--- src/rtl/fp_mul_seq_if.sv ---
// Operand/result handshake bundle for fp_mul_seq.
// master: the side that supplies operands and consumes results.
// slave: the multiplier.
interface fp_mul_seq_if;
    logic        in_valid;
    logic        in_ready;
    logic [31:0] a1;
    logic [31:0] b1;
    logic        out_valid;
    logic        out_ready;
    logic [31:0] c;

    modport master (
        output in_valid, a1, b1, out_ready,
        input  in_ready, out_valid, c
    );

    modport slave (
        input  in_valid, a1, b1, out_ready,
        output in_ready, out_valid, c
    );
endinterface

--- src/rtl/fp_mul_seq.sv ---
// Iterative IEEE-754 single-precision multiplier.
// The 24x24 mantissa product is formed by 24-cycle shift-and-add, then normalized in one cycle.
// There is no NaN/Inf/denormal handling, and exponent arithmetic wraps modulo 256.
// Define FP_MUL_ROUND_EN for round-to-nearest-even. Otherwise the result is truncated.
module fp_mul_seq (
    input  logic         clk,
    input  logic         rst_n,
    fp_mul_seq_if.slave  bus_io
);
    localparam logic [1:0] StIdle = 2'd0;
    localparam logic [1:0] StMul  = 2'd1;
    localparam logic [1:0] StNorm = 2'd2;
    localparam logic [1:0] StDone = 2'd3;

    logic [1:0]  state_q, state_d;
    logic        sign_q, sign_d;
    logic [7:0]  ea_q, ea_d, eb_q, eb_d;
    logic [23:0] ma_q, ma_d, mb_q, mb_d;
    logic        z_q, z_d;
    logic [47:0] p_q, p_d;
    logic [4:0]  cnt_q, cnt_d;
    logic        in_ready_q, in_ready_d;
    logic        out_valid_q, out_valid_d;
    logic [31:0] c_q, c_d;

    logic [22:0] frac;
    logic [7:0]  ec;

    // Normalize the finished product and build the packed exponent/fraction.
`ifdef FP_MUL_ROUND_EN
    logic        guard, sticky;
    logic [23:0] frac_inc;
    always_comb begin
        if (p_q[47]) begin
            frac   = p_q[46:24];
            guard  = p_q[23];
            sticky = |p_q[22:0];
        end else begin
            frac   = p_q[45:23];
            guard  = p_q[22];
            sticky = |p_q[21:0];
        end
        // 129 == -127 mod 256
        ec       = ea_q + eb_q + 8'd129 + {7'd0, p_q[47]};
        frac_inc = {1'b0, frac} + 24'd1;
        if (guard && (sticky || frac[0])) begin
            if (frac_inc[23]) begin
                frac = 23'd0;
                ec   = ec + 8'd1;
            end else begin
                frac = frac_inc[22:0];
            end
        end
    end
`else
    logic unused_round_bits;
    assign unused_round_bits = ^p_q[22:0];
    always_comb begin
        frac = p_q[47] ? p_q[46:24] : p_q[45:23];
        // 129 == -127 mod 256
        ec   = ea_q + eb_q + 8'd129 + {7'd0, p_q[47]};
    end
`endif

    // Next-state logic for the accept / multiply / normalize / hold sequence.
    always_comb begin
        state_d     = state_q;
        sign_d      = sign_q;
        ea_d        = ea_q;
        eb_d        = eb_q;
        ma_d        = ma_q;
        mb_d        = mb_q;
        z_d         = z_q;
        p_d         = p_q;
        cnt_d       = cnt_q;
        in_ready_d  = in_ready_q;
        out_valid_d = out_valid_q;
        c_d         = c_q;
        case (state_q)
            StIdle: begin
                if (bus_io.in_valid && in_ready_q) begin
                    sign_d     = bus_io.a1[31] ^ bus_io.b1[31];
                    ea_d       = bus_io.a1[30:23];
                    eb_d       = bus_io.b1[30:23];
                    ma_d       = {1'b1, bus_io.a1[22:0]};
                    mb_d       = {1'b1, bus_io.b1[22:0]};
                    z_d        = (bus_io.a1[30:0] == 31'd0) || (bus_io.b1[30:0] == 31'd0);
                    p_d        = 48'd0;
                    cnt_d      = 5'd0;
                    in_ready_d = 1'b0;
                    state_d    = StMul;
                end
            end
            StMul: begin
                // Multiplier bits are consumed LSB first.
                if (mb_q[cnt_q]) begin
                    p_d = p_q + ({24'd0, ma_q} << cnt_q);
                end
                if (cnt_q == 5'd23) begin
                    cnt_d   = 5'd0;
                    state_d = StNorm;
                end else begin
                    cnt_d = cnt_q + 5'd1;
                end
            end
            StNorm: begin
                c_d         = z_q ? {sign_q, 31'd0} : {sign_q, ec, frac};
                out_valid_d = 1'b1;
                state_d     = StDone;
            end
            default: begin
                if (out_valid_q && bus_io.out_ready) begin
                    out_valid_d = 1'b0;
                    in_ready_d  = 1'b1;
                    state_d     = StIdle;
                end
            end
        endcase
    end

    // State registers. An async reset abandons any operation in flight.
    always_ff @(posedge clk or negedge rst_n) begin
        if (!rst_n) begin
            state_q     <= StIdle;
            sign_q      <= 1'b0;
            ea_q        <= 8'd0;
            eb_q        <= 8'd0;
            ma_q        <= 24'd0;
            mb_q        <= 24'd0;
            z_q         <= 1'b0;
            p_q         <= 48'd0;
            cnt_q       <= 5'd0;
            in_ready_q  <= 1'b1;
            out_valid_q <= 1'b0;
            c_q         <= 32'd0;
        end else begin
            state_q     <= state_d;
            sign_q      <= sign_d;
            ea_q        <= ea_d;
            eb_q        <= eb_d;
            ma_q        <= ma_d;
            mb_q        <= mb_d;
            z_q         <= z_d;
            p_q         <= p_d;
            cnt_q       <= cnt_d;
            in_ready_q  <= in_ready_d;
            out_valid_q <= out_valid_d;
            c_q         <= c_d;
        end
    end

    assign bus_io.in_ready  = in_ready_q;
    assign bus_io.out_valid = out_valid_q;
    assign bus_io.c         = c_q;
endmodule

--- src/flat_wrapper.sv ---
// flat-port wrapper written by rule: the top's interface ports become plain ports
module fp_mul_seq_flat 
  (clk, rst_n, bus_io_in_valid, bus_io_a1, bus_io_b1, bus_io_out_ready, bus_io_in_ready, bus_io_out_valid, bus_io_c);
  fp_mul_seq_if bus_io_i ();
  input  logic clk;
  input  logic rst_n;
  input wire logic [$bits(bus_io_i.in_valid)-1:0] bus_io_in_valid;
  input wire logic [$bits(bus_io_i.a1)-1:0] bus_io_a1;
  input wire logic [$bits(bus_io_i.b1)-1:0] bus_io_b1;
  input wire logic [$bits(bus_io_i.out_ready)-1:0] bus_io_out_ready;
  output wire logic [$bits(bus_io_i.in_ready)-1:0] bus_io_in_ready;
  output wire logic [$bits(bus_io_i.out_valid)-1:0] bus_io_out_valid;
  output wire logic [$bits(bus_io_i.c)-1:0] bus_io_c;
  assign bus_io_i.in_valid = bus_io_in_valid;
  assign bus_io_i.a1 = bus_io_a1;
  assign bus_io_i.b1 = bus_io_b1;
  assign bus_io_i.out_ready = bus_io_out_ready;
  assign bus_io_in_ready = bus_io_i.in_ready;
  assign bus_io_out_valid = bus_io_i.out_valid;
  assign bus_io_c = bus_io_i.c;
  fp_mul_seq u_core (.clk(clk), .rst_n(rst_n), .bus_io(bus_io_i));
endmodule
--- config.mk ---
export PLATFORM = asap7
export DESIGN_NAME = fp_mul_seq_flat
export DESIGN_NICKNAME = d
export VERILOG_FILES = /design/src/rtl/fp_mul_seq_if.sv /design/src/rtl/fp_mul_seq.sv /design/src/flat_wrapper.sv
export SDC_FILE = /design/constraint.sdc
export NUM_CORES = 1
export LEC_CHECK = 0
export ABC_CLOCK_PERIOD_IN_PS = 1104
export BUFFER_PORTS_ARGS = -buffer_cell BUFx4_ASAP7_75t_R
export CAP_MARGIN = 10
export CORE_ASPECT_RATIO = 1.25
export CORE_MARGIN = 1
export CORE_UTILIZATION = 54
export CORNER = TC
export DETAILED_ROUTE_END_ITERATION = 12
export PLACE_DENSITY = 0.74
export SYNTH_ARGS = -nofsm -noshare
export SYNTH_HDL_FRONTEND = slang
export SYNTH_SLANG_ARGS = --single-unit
--- constraint.sdc ---
# times in ps, capacitances in fF
create_clock -name clk -period 1104 [get_ports clk]
set_input_delay 220.8 -clock clk [delete_from_list [all_inputs] [get_ports clk]]
set_output_delay 220.8 -clock clk [all_outputs]
set_load 10 [all_outputs]
==> results of run 1 <==
## cell usage in the layout (no fill, tap or decap), drive strengths merged, types with 8 or more instances in the layout
cell,n
AO21,192
DFFASRHQN,154
TIEHI,154
INV,142
BUF,134
AND3,121
AND2,116
NAND2,91
OA211,81
OA21,76
NOR2,72
OR3,62
OAI21,50
XNOR2,50
AND4,46
AO22,38
OAI22,30
MAJ,29
XOR2,29
AO221,28
OR2,25
OR4,24
AO31,20
AOI21,19
OA31,14
OR5,13
CKINVDC,11
NOR3,10
AO211,10
AOI22,10
AND5,9
AO32,9
AOI221,8
NAND3,8
## state kept, by name, summed over array words and instances, names as in the netlist, 2 cells and up
register,flops
u_core.p_q,48
u_core.bus_io.c,32
u_core.ma_q,24
u_core.mb_q,23
u_core.ea_q,8
u_core.eb_q,8
u_core.cnt_q,5
u_core.state_q,2
## where the power goes
group / internal (mW) / switching [mW] / total [mW]
Sequential: 0.260 / 0.0761 / 0.336
Combinational: 0.697 / 0.882 / 1.58
Clock: 0.116 / 0.0989 / 0.215
Total: 1.07 / 1.06 / 2.13
## layout make-up
| class | instances | area [um^2] | area share [%] |
|---|---|---|---|
| Inverter | 138 | 6.07 | 2.49 |
| Clock inverter | 15 | 4.29 | 1.76 |
| Timing Repair Buffer | 117 | 11.8 | 4.82 |
| Tie cell | 154 | 6.74 | 2.76 |
| Clock buffer | 17 | 5.31 | 2.18 |
| Tap cell | 166 | 4.84 | 1.98 |
| Sequential cell | 154 | 58.4 | 23.9 |
| Multi-Input combinational cell | 1320 | 147 | 60.1 |
## kinds of logic after synthesis
kind of cell	Yosys count
AO/OA/AOI/OAI	609
AND/OR/NAND/NOR	597
buffers and inverters	240
flip-flops	154
XOR/XNOR	79
adder cells (fa/ha/maj)	35
other	1
## layer usage
metal	routed length, um	vias up
M1	-	6507
M2	1920	10044
M3	2930	1316
M4	611	140
M5	166	0
M6	0	0
M7	0	-
## synthesized netlist by cell type, types with 3 or more instances
master	n	area share, %
AO221x1_ASAP7_75t_R	28	1.9
NAND3x1_ASAP7_75t_R	8	0.59
NAND2x1_ASAP7_75t_R	90	3.6
OR5x1_ASAP7_75t_R	13	0.69
OA33x2_ASAP7_75t_R	5	0.33
OA31x2_ASAP7_75t_R	14	1.4
AOI22x1_ASAP7_75t_R	10	0.67
XNOR2x2_ASAP7_75t_R	49	3.6
AOI21x1_ASAP7_75t_R	19	1.0
AND2x2_ASAP7_75t_R	116	4.6
AND4x1_ASAP7_75t_R	46	2.1
XOR2x1_ASAP7_75t_R	3	0.24
FAx1_ASAP7_75t_R	6	0.56
OAI22x1_ASAP7_75t_R	30	2.0
AO211x2_ASAP7_75t_R	10	1.1
XOR2x2_ASAP7_75t_R	26	1.9
AO31x2_ASAP7_75t_R	20	2.1
OAI21x1_ASAP7_75t_R	50	2.7
OR4x1_ASAP7_75t_R	24	1.1
INVx1_ASAP7_75t_R	136	2.7
AND3x1_ASAP7_75t_R	121	4.8
NOR3x1_ASAP7_75t_R	10	0.73
AO33x2_ASAP7_75t_R	7	0.47
DFFASRHQNx1_ASAP7_75t_R	154	27
AOI211x1_ASAP7_75t_R	7	0.56
MAJx2_ASAP7_75t_R	29	1.7
OR2x2_ASAP7_75t_R	25	1.0
OR3x1_ASAP7_75t_R	62	2.5
AO22x1_ASAP7_75t_R	36	2.2
BUFx3_ASAP7_75t_R	10	0.40
AO21x1_ASAP7_75t_R	188	7.5
OA22x2_ASAP7_75t_R	4	0.27
AND5x1_ASAP7_75t_R	9	0.48
OA211x2_ASAP7_75t_R	81	4.3
AOI221x1_ASAP7_75t_R	8	0.75
OA21x2_ASAP7_75t_R	76	3.5
AO21x2_ASAP7_75t_R	4	0.19
BUFx6f_ASAP7_75t_R	4	0.27
NOR2x1_ASAP7_75t_R	72	2.9
BUFx2_ASAP7_75t_R	85	2.8
AO32x1_ASAP7_75t_R	9	0.48
## worst reg2reg max path: cells and delay by family, from the launching register on
kind / cells / stage delay (ps)
XOR/XNOR: 1 / 27
AO/OA/AOI/OAI: 6 / 242
AND/OR/NAND/NOR: 5 / 249
buffers and inverters: 2 / 189
flip-flops: 1 / 54
## worst paths after layout
| path | start | endpoint | slack [ps] | cells past startpoint |
|---|---|---|---|---|
| worst max-delay path | u_core.cnt_q[0]$_DFFE_PN0P_ | u_core.p_q[39]$_DFFE_PN0P_ | 322 | 14 |
| max in group asynchronous | rst_n | u_core.bus_io.in_ready$_DFFE_PN1P_ | 736 | 2 |
| worst max register to register | u_core.cnt_q[0]$_DFFE_PN0P_ | u_core.p_q[39]$_DFFE_PN0P_ | 322 | 14 |
| worst min-delay path | u_core.bus_io.c[25]$_DFFE_PN0P_ | u_core.bus_io.c[25]$_DFFE_PN0P_ | 56 | 1 |
| min in group asynchronous | rst_n | u_core.p_q[13]$_DFFE_PN0P_ | 163 | 1 |
| worst min register to register | u_core.bus_io.c[25]$_DFFE_PN0P_ | u_core.bus_io.c[25]$_DFFE_PN0P_ | 56 | 1 |
==> impl_metrics.py, run 1 <==
metrics = {
    "yosys": {
        "post_synth_xor_area_fraction_pct": 5.81,
        "synth.yosys.seq_area_share_pct": 26.6,
        "post_synth_num_cell_types": 49,
        "yosysWarnings": 1,
        "synth_simple_gate_area_share_pct": 25.2,
        "largest_family_of_logic_cells_by_synthesized_area": "compound AO/OA/AOI/OAI gates",
        "yosys.area_share.adder_pct": 2.30,
        "dominant_register_cell_in_the_synthesized_netlist": "DFFASRHQNx1_ASAP7_75t_R",
        "compound_gate_fraction_of_synth_area_pct": 33.5,
        "async_reset_ff_share_pct": 100,
        "average_instance_area_after_synthesis_um2": 0.128,
        "synth_area_um2": 219,
        "synth_seq_cells": 154,
        "synthCells": 1715,
    },
    "cts": {
        "clk-insertion-delay-late_ps": 85,
        "cts.sinks": 154,
        "clk_pin_slew_worst_paths_ps": 15,
        "cts_post_setup_buffers_inserted": 0,
        "cts_made_buffers": 17,
        "tritoncts": "done",
        "postCtsHoldBufs": 0,
        "root_buffer": "BUFx8_ASAP7_75t_R",
        "clockBufferDepth": 2,
        "cts.htree.levels": 4,
        "ctsResizeCount": 0,
    },
    "detailed_routing": {
        "wl_per_cell_um": 2.71,
        "drc": 0,
        "vias": 18007,
        "dr.pass1.iters": 4,
        "drt-vias-per-instance": 8.65,
        "routed_wl_mm": 5.63,
        "postRouteAntennaNets": 0,
        "drtIter0Drc": 583,
    },
    "setup_path": {
        "path_max_fanout": 55,
        "critical_path.startpoint_type": "flop",
        "crit_path_max_incr_delay_ps": 102,
        "timing.critical_path.to_type": "flop",
        "cp.buffers_inverters": 2,
        "critPathRequiredTime_ps": 1164,
        "cp_cell_sequence": "BUFx3 -> INVx2 -> AND2x2 -> AO22x1 -> OR3x1 -> AO33x2 -> AOI211x1 -> AND4x1 -> AND2x2 -> AO221x1 -> AO21x1 -> XOR2x1 -> AND3x1 -> AO21x2",
        "critical-path-slowest-cell": "INVx2_ASAP7_75t_R",
        "crit_family": "compound AO/OA/AOI/OAI gates",
        "worst_path_most_repeated_cell": "AND2x2_ASAP7_75t_R",
        "crit_arrival_ps": 843,
        "path_class": "flop to flop",
    },
    "sta": {
        "worst_pin_slew_ps": 240,
        "timing_max_transition_violations_final": 0,
        "final.period_utilization_pct": 70.9,
        "finalHoldViolations": 0,
        "timing.slew.headroom_pct": 25.0,
        "timing.hold.ws_ps": 56.3,
        "worst_slack_ps": 322,
        "timing.clock.skew_ps": 9.19,
        "rsz0062_at_grt": "no",
        "setup_tns_ps": 0,
        "timing.final.setup_violations": 0,
        "period_minus_slack_ps": 782,
        "max_clock_freq_mhz": 1280,
    },
    "global_routing": {
        "grt_usage_pct": 13.4,
        "overflow": 0,
        "top_usage_layer": "M2",
        "grt_pass1_wl_mm": 8.44,
        "first_global_vias": 15617,
        "gr-usage-m4_pct": 2.85,
        "grt_max_degree": 107,
        "groute.layer.m2.usage_pct": 29.7,
        "grt.m3_usage_pct": 29.0,
    },
    "pwr": {
        "power_density_nw_per_um2": 8730,
        "report.power.total_mw": 2.13,
        "power.leakage_nw": 187,
        "ir_drop_mv": 3.38,
    },
    "final_layout": {
        "design_area_um2": 244,
        "post_route_cells_drive_above_1_share_pct": 32.4,
        "final_cell_count_no_fill": 2081,
        "post-route-util_pct": 60.5,
        "num-nets-final": 1976,
        "final.fill_count": 2141,
        "n_antenna_cell": 0,
        "syn_to_final_growth_pct": 11.3,
    },
    "floorplanning": {
        "core.rowCount": 83,
        "ios": 102,
        "vertical_die_dimension_um": 24.5,
        "chipWidth_um": 20.0,
        "coreArea_um2": 403,
        "design.die.area_um2": 491,
        "initial_utilization_pct": 54.4,
    },
    "placed_design": {
        "placed_cell_area_um2": 234,
        "placed_cells_incl_taps": 2049,
        "post-place-ws_ps": 356,
        "dp_hpwl_mm": 4.31,
        "io_buffer_count": 101,
        "gp_routability_congestion": 0.622,
    },
    "outcome": {
        "status": "finished, final reports clean",
    },
    "min_path": {
        "hold_class": "flop to flop",
    },
    "run": {
        "cap_viol_max_count": 0,
    },
}
No activity file was read; power rests on OpenSTA's default activity.
==> run 2, diff against run 1 <==
- ABC_CLOCK_PERIOD_IN_PS: 1104 -> 660
- PLACE_DENSITY: 0.74 -> 0.77
- clock period: 1104 -> 660 ps (I/O delays scaled with it)
==> run 2 against run 1 <==
  * Wire length down 1.1%
  * Setup slack got worse by 290 ps
  * Final cell count increased by 0.86%
  * Count of clock-buffer cells in the layout rose by 1
  * Clock skew is 1.9 ps lower
  * Core utilization is 0.38 points higher
  * Final area grew 0.62%
  * Critical path type unchanged
  * Largest power group unchanged
  * Highest routed layer unchanged
==> impl_metrics.py, run 2 (synthesis gave the netlist of run 1 again) <==
metrics = {
    "sta": {
        "timing.slew.headroom_pct": 10.5,
        "setup_tns_ps": 0,
        "timing.clock.skew_ps": 7.29,
        "timing.final.setup_violations": 0,
        "worst_pin_slew_ps": 286,
        "final.period_utilization_pct": 95.9,
        "timing_max_transition_violations_final": 0,
        "finalHoldViolations": 0,
        "rsz0062_at_grt": "no",
        "period_minus_slack_ps": 633,
        "max_clock_freq_mhz": 1580,
    },
    "detailed_routing": {
        "drt-vias-per-instance": 8.64,
        "postRouteAntennaNets": 0,
        "dr.pass1.iters": 4,
        "drtIter0Drc": 424,
        "wl_per_cell_um": 2.65,
        "vias": 18129,
        "routed_wl_mm": 5.57,
        "drc": 0,
    },
    "final_layout": {
        "largest_register_ffs": 48,
        "design_area_um2": 245,
        "post_route_cells_drive_above_1_share_pct": 33.1,
        "register_with_the_most_flip_flops": "u_core.p_q",
        "most_frequent_cells_in_the_layout": "AO21x1_ASAP7_75t_R, DFFASRHQNx1_ASAP7_75t_R, TIEHIx1_ASAP7_75t_R, INVx1_ASAP7_75t_R, AND3x1_ASAP7_75t_R",
        "num-nets-final": 1994,
        "syn_to_final_growth_pct": 12.0,
        "mostFrequentLayoutCell": "AO21x1_ASAP7_75t_R",
        "final_cell_count_no_fill": 2099,
        "n_antenna_cell": 0,
    },
    "placed_design": {
        "io_buffer_count": 101,
        "placed_cell_area_um2": 236,
        "dp_hpwl_mm": 4.33,
        "gp_routability_congestion": 0.619,
        "placed_cells_incl_taps": 2067,
    },
    "setup_path": {
        "critical_path.startpoint_type": "flop",
        "timing.critical_path.to_type": "flop",
        "path_class": "flop to flop",
        "worst_path_most_repeated_cell": "AO221x1_ASAP7_75t_R",
        "source_of_the_worst_register_to_register_timing_path": "u_core.cnt_q[0]$_DFFE_PN0P_",
        "critPathRequiredTime_ps": 720,
        "crit_path_max_incr_delay_ps": 69,
        "path_max_fanout": 54,
        "critical-path-slowest-cell": "DFFASRHQNx1_ASAP7_75t_R",
        "cp_cell_sequence": "BUFx6f -> AND2x2 -> OA211x2 -> AO221x1 -> NAND3x1 -> AND4x1 -> AO21x1 -> AND4x1 -> OR3x1 -> AO221x1 -> AO21x2 -> AO21x1 -> XNOR2x1 -> AO221x1",
        "crit_arrival_ps": 692,
        "worstSetupStartpoint": "u_core.cnt_q[0]$_DFFE_PN0P_",
    },
    "floorplanning": {
        "coreArea_um2": 403,
        "design.die.area_um2": 491,
        "initial_utilization_pct": 54.4,
        "ios": 102,
        "vertical_die_dimension_um": 24.5,
        "core.rowCount": 83,
        "chipWidth_um": 20.0,
    },
    "cts": {
        "clk-insertion-delay-late_ps": 82,
        "ctsResizeCount": 0,
        "postCtsHoldBufs": 0,
        "tritoncts": "done",
        "clk_pin_slew_worst_paths_ps": 17,
        "root_buffer": "BUFx8_ASAP7_75t_R",
        "clockBufferDepth": 2,
        "cts_made_buffers": 17,
        "cts.sinks": 154,
        "cts.htree.levels": 4,
        "cts_post_setup_buffers_inserted": 0,
    },
    "global_routing": {
        "groute.layer.m2.usage_pct": 29.2,
        "gr-usage-m4_pct": 2.81,
        "grt_pass1_wl_mm": 8.53,
        "top_usage_layer": "M3",
        "overflow": 0,
        "grt.m3_usage_pct": 29.6,
        "grt_max_degree": 77,
        "first_global_vias": 15832,
        "grt_usage_pct": 13.4,
    },
    "min_path": {
        "worst_hold_startpoint": "u_core.bus_io.c[8]$_DFFE_PN0P_",
        "hold_class": "flop to flop",
    },
    "pwr": {
        "power.leakage_nw": 190,
        "power_density_nw_per_um2": 14600,
        "report.power.total_mw": 3.58,
        "ir_drop_mv": 4.87,
    },
    "run": {
        "cap_viol_max_count": 0,
    },
    "outcome": {
        "status": "finished, final reports clean",
    },
}
==> run 2: cell types whose count changed in the layout (fill, tap and decap cells not counted), moves of 2 or more <==
cell / before / now
BUFx6f_ASAP7_75t_R: 1 / 6
CKINVDCx6p67_ASAP7_75t_R: 4 / 2
CKINVDCx8_ASAP7_75t_R: 2 / 0
BUFx10_ASAP7_75t_R: 0 / 3
CKINVDCx5p33_ASAP7_75t_R: 1 / 3
BUFx3_ASAP7_75t_R: 15 / 26
==> run 2: final timing paths <==
path                       slack, ps  cells past startpoint                        endpoint
hold / removal                    56                      1  u_core.bus_io.c[8]$_DFFE_PN0P_
hold reg to reg                   56                      1  u_core.bus_io.c[8]$_DFFE_PN0P_
setup / recovery                  27                     14      u_core.p_q[46]$_DFFE_PN0P_
max in group asynchronous        424                      2      u_core.p_q[39]$_DFFE_PN0P_
min in group asynchronous         79                      1      u_core.p_q[13]$_DFFE_PN0P_
setup reg to reg                  27                     14      u_core.p_q[46]$_DFFE_PN0P_
==> run 2: final cells by class <==
cell class | count | area (um^2)
sequential | 154 | 58.4
clock inverter | 14 | 3.50
fill | 2087 | 158
tap | 166 | 4.84
clock buffer | 18 | 5.51
tie | 154 | 6.74
multi-input combinational | 1320 | 147
timing repair buffer | 135 | 13.9
inverter | 138 | 6.07
==> run 2: critical path, delay by kind of cell (launching register included) <==
| family | cells | cell delay [ps] |
|---|---|---|
| xor+xnor | 1 | 25 |
| simple gates | 5 | 194 |
| flops | 1 | 69 |
| buf+inv | 1 | 38 |
| compound gates | 7 | 255 |
==> run 2: per-layer routing <==
| layer | up-vias | routed length [um] |
|---|---|---|
| M7 | - | 0 |
| M6 | 0 | 0 |
| M5 | 0 | 172 |
| M4 | 149 | 619 |
| M3 | 1441 | 2950 |
| M2 | 9997 | 1830 |
| M1 | 6542 | - |
==> run 2: metrics by stage <==
step / hold WS [ps] / setup WS [ps] / util [%]
after floorplan: 54.8 / 118 / -
after global placement: 56.6 / 56.3 / 58.7
after detailed placement: 56.9 / 48.1 / 58.7
after CTS: 56.5 / 45.1 / 60.9
after global routing: 57.3 / 24.5 / 60.9
final: 55.8 / 27.2 / 60.9
==> run 2: power by group <==
group          internal (mW)  switching, mW
registers              0.435          0.128
clock network          0.197          0.158
logic                   1.18           1.48
==> run 3, diff against run 2 <==
--- a/config.mk
+++ b/config.mk
@@ -12,6 +12,5 @@
 export CORE_MARGIN = 1
-export CORE_UTILIZATION = 54
+export CORE_UTILIZATION = 40
 export CORNER = TC
 export DETAILED_ROUTE_END_ITERATION = 12
-export PLACE_DENSITY = 0.77
 export SYNTH_ARGS = -nofsm -noshare
--- a/constraint.sdc
+++ b/constraint.sdc
@@ -4,2 +4,2 @@
 set_output_delay 132 -clock clk [all_outputs]
-set_load 10 [all_outputs]
+set_load 2 [all_outputs]
==> run 3 against run 2 <==
  * Fmax fell by 2.2%
  * Die area rose by 32%
  * Total power fell by 1.7%
  * Register-to-register slack got worse by 14 ps
  * Largest cell class unchanged
==> impl_metrics.py, run 3 (synthesis gave the netlist of run 1 again) <==
metrics = {
    "placed_design": {
        "placed_cells_incl_taps": 2095,
        "io_buffer_count": 101,
        "gp_routability_congestion": 0.639,
        "post-place-ws_ps": 37.1,
        "dp_hpwl_mm": 4.71,
    },
    "outcome": {
        "status": "finished, final reports clean",
    },
    "pwr": {
        "power_density_nw_per_um2": 14300,
        "ir_drop_mv": 4.64,
        "power.leakage_nw": 190,
    },
    "final_layout": {
        "num-nets-final": 1996,
        "largest_register_ffs": 48,
        "n_antenna_cell": 0,
        "final_cell_count_no_fill": 2127,
        "most_frequent_cells_in_the_layout": "AO21x1_ASAP7_75t_R, DFFASRHQNx1_ASAP7_75t_R, TIEHIx1_ASAP7_75t_R, INVx1_ASAP7_75t_R, AND3x1_ASAP7_75t_R",
        "syn_to_final_growth_pct": 12.2,
        "post_route_cells_drive_above_1_share_pct": 33.1,
        "mostFrequentLayoutCell": "AO21x1_ASAP7_75t_R",
        "register_with_the_most_flip_flops": "u_core.p_q",
    },
    "sta": {
        "setup_tns_ps": 0,
        "timing_max_transition_violations_final": 0,
        "rsz0062_at_grt": "no",
        "timing.slew.headroom_pct": 31.3,
        "timing.clock.skew_ps": 10.2,
        "worst_pin_slew_ps": 220,
        "final.period_utilization_pct": 98.0,
        "worst_slack_ps": 13.0,
        "period_minus_slack_ps": 647,
        "finalHoldViolations": 0,
        "max_clock_freq_mhz": 1550,
        "timing.final.setup_violations": 0,
    },
    "detailed_routing": {
        "postRouteAntennaNets": 0,
        "routedLengthm2_mm": 2.22,
        "drt-vias-per-instance": 8.47,
        "dr.pass1.iters": 5,
        "drtIter0Drc": 541,
        "wl_per_cell_um": 2.80,
        "detailroute.wirelength.m4_um": 476,
        "total_length_of_routed_m3_wires_mm": 3.11,
        "drc": 0,
        "routed_wl_mm": 5.96,
        "vias": 18018,
    },
    "setup_path": {
        "cp.buffers_inverters": 1,
        "crit_family": "compound AO/OA/AOI/OAI gates",
        "critPathRequiredTime_ps": 721,
        "path_max_fanout": 54,
        "cp_cell_sequence": "BUFx6f -> NOR2x1 -> AO22x2 -> OR3x1 -> AO33x2 -> AOI211x1 -> AND4x1 -> AND3x1 -> AO221x1 -> AO21x1 -> XOR2x1 -> AND3x1 -> AO21x2",
        "timing.critical_path.to_type": "flop",
        "worst_path_most_repeated_cell": "AND3x1_ASAP7_75t_R",
        "worst-r2r-setup-slack_ps": 13,
        "critical-path-slowest-cell": "AO33x2_ASAP7_75t_R",
        "crit_path_max_incr_delay_ps": 67,
        "critical_path.startpoint_type": "flop",
        "crit_arrival_ps": 708,
        "path_class": "flop to flop",
    },
    "global_routing": {
        "groute.layer.m2.usage_pct": 24.6,
        "overflow": 0,
        "grt.m3_usage_pct": 23.5,
        "grt_usage_pct": 10.9,
        "grt_pass1_wl_mm": 8.89,
        "top_usage_layer": "M2",
        "grt_max_degree": 68,
        "gr-usage-m4_pct": 2.00,
        "first_global_vias": 15679,
    },
    "floorplanning": {
        "chipWidth_um": 22.9,
        "coreArea_um2": 542,
        "core.rowCount": 96,
        "initial_utilization_pct": 40.5,
        "vertical_die_dimension_um": 28.2,
        "design.die.area_um2": 646,
        "ios": 102,
    },
    "cts": {
        "cts.sinks": 154,
        "clockBufferDepth": 2,
        "tritoncts": "done",
        "cts_made_buffers": 17,
        "postCtsHoldBufs": 0,
        "ctsResizeCount": 0,
        "cts_post_setup_buffers_inserted": 0,
        "clk_pin_slew_worst_paths_ps": 15,
        "cts.htree.levels": 4,
        "clk-insertion-delay-late_ps": 85,
        "root_buffer": "BUFx8_ASAP7_75t_R",
    },
    "run": {
        "cap_viol_max_count": 0,
    },
    "min_path": {
        "hold_class": "flop to flop",
    },
}
-- run 3: changes by cell type in the layout (fill, tap and decap cells not counted), moves of 2 or more --
cell,delta
BUFx10_ASAP7_75t_R,-2
CKINVDCx8_ASAP7_75t_R,+2
INVx8_ASAP7_75t_R,+2
BUFx6f_ASAP7_75t_R,+2
CKINVDCx5p33_ASAP7_75t_R,-2
-- run 3: worst paths after layout --
path,end,start,cells past startpoint
worst min register to register,u_core.bus_io.c[30]$_DFFE_PN0P_,u_core.bus_io.c[30]$_DFFE_PN0P_,1
max in group asynchronous,u_core.mb_q[20]$_DFFE_PN0P_,rst_n,2
worst max-delay path,u_core.p_q[39]$_DFFE_PN0P_,u_core.cnt_q[0]$_DFFE_PN0P_,13
worst max register to register,u_core.p_q[39]$_DFFE_PN0P_,u_core.cnt_q[0]$_DFFE_PN0P_,13
worst min-delay path,u_core.bus_io.c[30]$_DFFE_PN0P_,u_core.bus_io.c[30]$_DFFE_PN0P_,1
min in group asynchronous,u_core.p_q[17]$_DFFE_PN0P_,rst_n,1
-- run 3: power breakdown --
group | total (mW) | switching, mW | leakage [nW] | internal, mW
sequential | 0.561 | 0.127 | 25.5 | 0.435
combinational | 2.60 | 1.42 | 153 | 1.18
clock | 0.354 | 0.162 | 11.5 | 0.193
-- run 3: final cells by class --
type / instances / area (um^2)
Tie cell: 154 / 6.74
Clock buffer: 17 / 5.31
Inverter: 138 / 6.07
Multi-Input combinational cell: 1320 / 147
Timing Repair Buffer: 137 / 14.0
Clock inverter: 15 / 3.28
Sequential cell: 154 / 58.4
Fill cell: 2801 / 296
Tap cell: 192 / 5.60
-- run 3: stage by stage --
step	utilization, %	instance area, um^2	hold WS [ps]	power, mW
after detailed placement	43.8	237	57.0	3.14
after floorplan	-	226	54.8	2.79
after global routing	45.4	246	57.6	3.63
final	45.4	246	56.1	3.52
after CTS	45.4	246	56.5	3.50
after global placement	43.8	237	56.6	3.13
-- run 3: metal layers --
| layer | vias to the layer above | share of wire [%] |
|---|---|---|
| M6 | 0 | 0 |
| M5 | 0 | 2.5 |
| M7 | - | 0 |
| M1 | 6547 | - |
| M2 | 10219 | 37 |
| M4 | 109 | 8.0 |
| M3 | 1143 | 52 |
-- run 3: worst register-to-register path, stage delays in order (launching register included) --
cell and delay [ps]:
DFFASRHQNx1_ASAP7_75t_R 66, BUFx6f_ASAP7_75t_R 42, NOR2x1_ASAP7_75t_R 72, AO22x2_ASAP7_75t_R 48, OR3x1_ASAP7_75t_R 61, AO33x2_ASAP7_75t_R 68
AOI211x1_ASAP7_75t_R 47, AND4x1_ASAP7_75t_R 57, AND3x1_ASAP7_75t_R 29, AO221x1_ASAP7_75t_R 37, AO21x1_ASAP7_75t_R 29, XOR2x1_ASAP7_75t_R 26
AND3x1_ASAP7_75t_R 26, AO21x2_ASAP7_75t_R 17
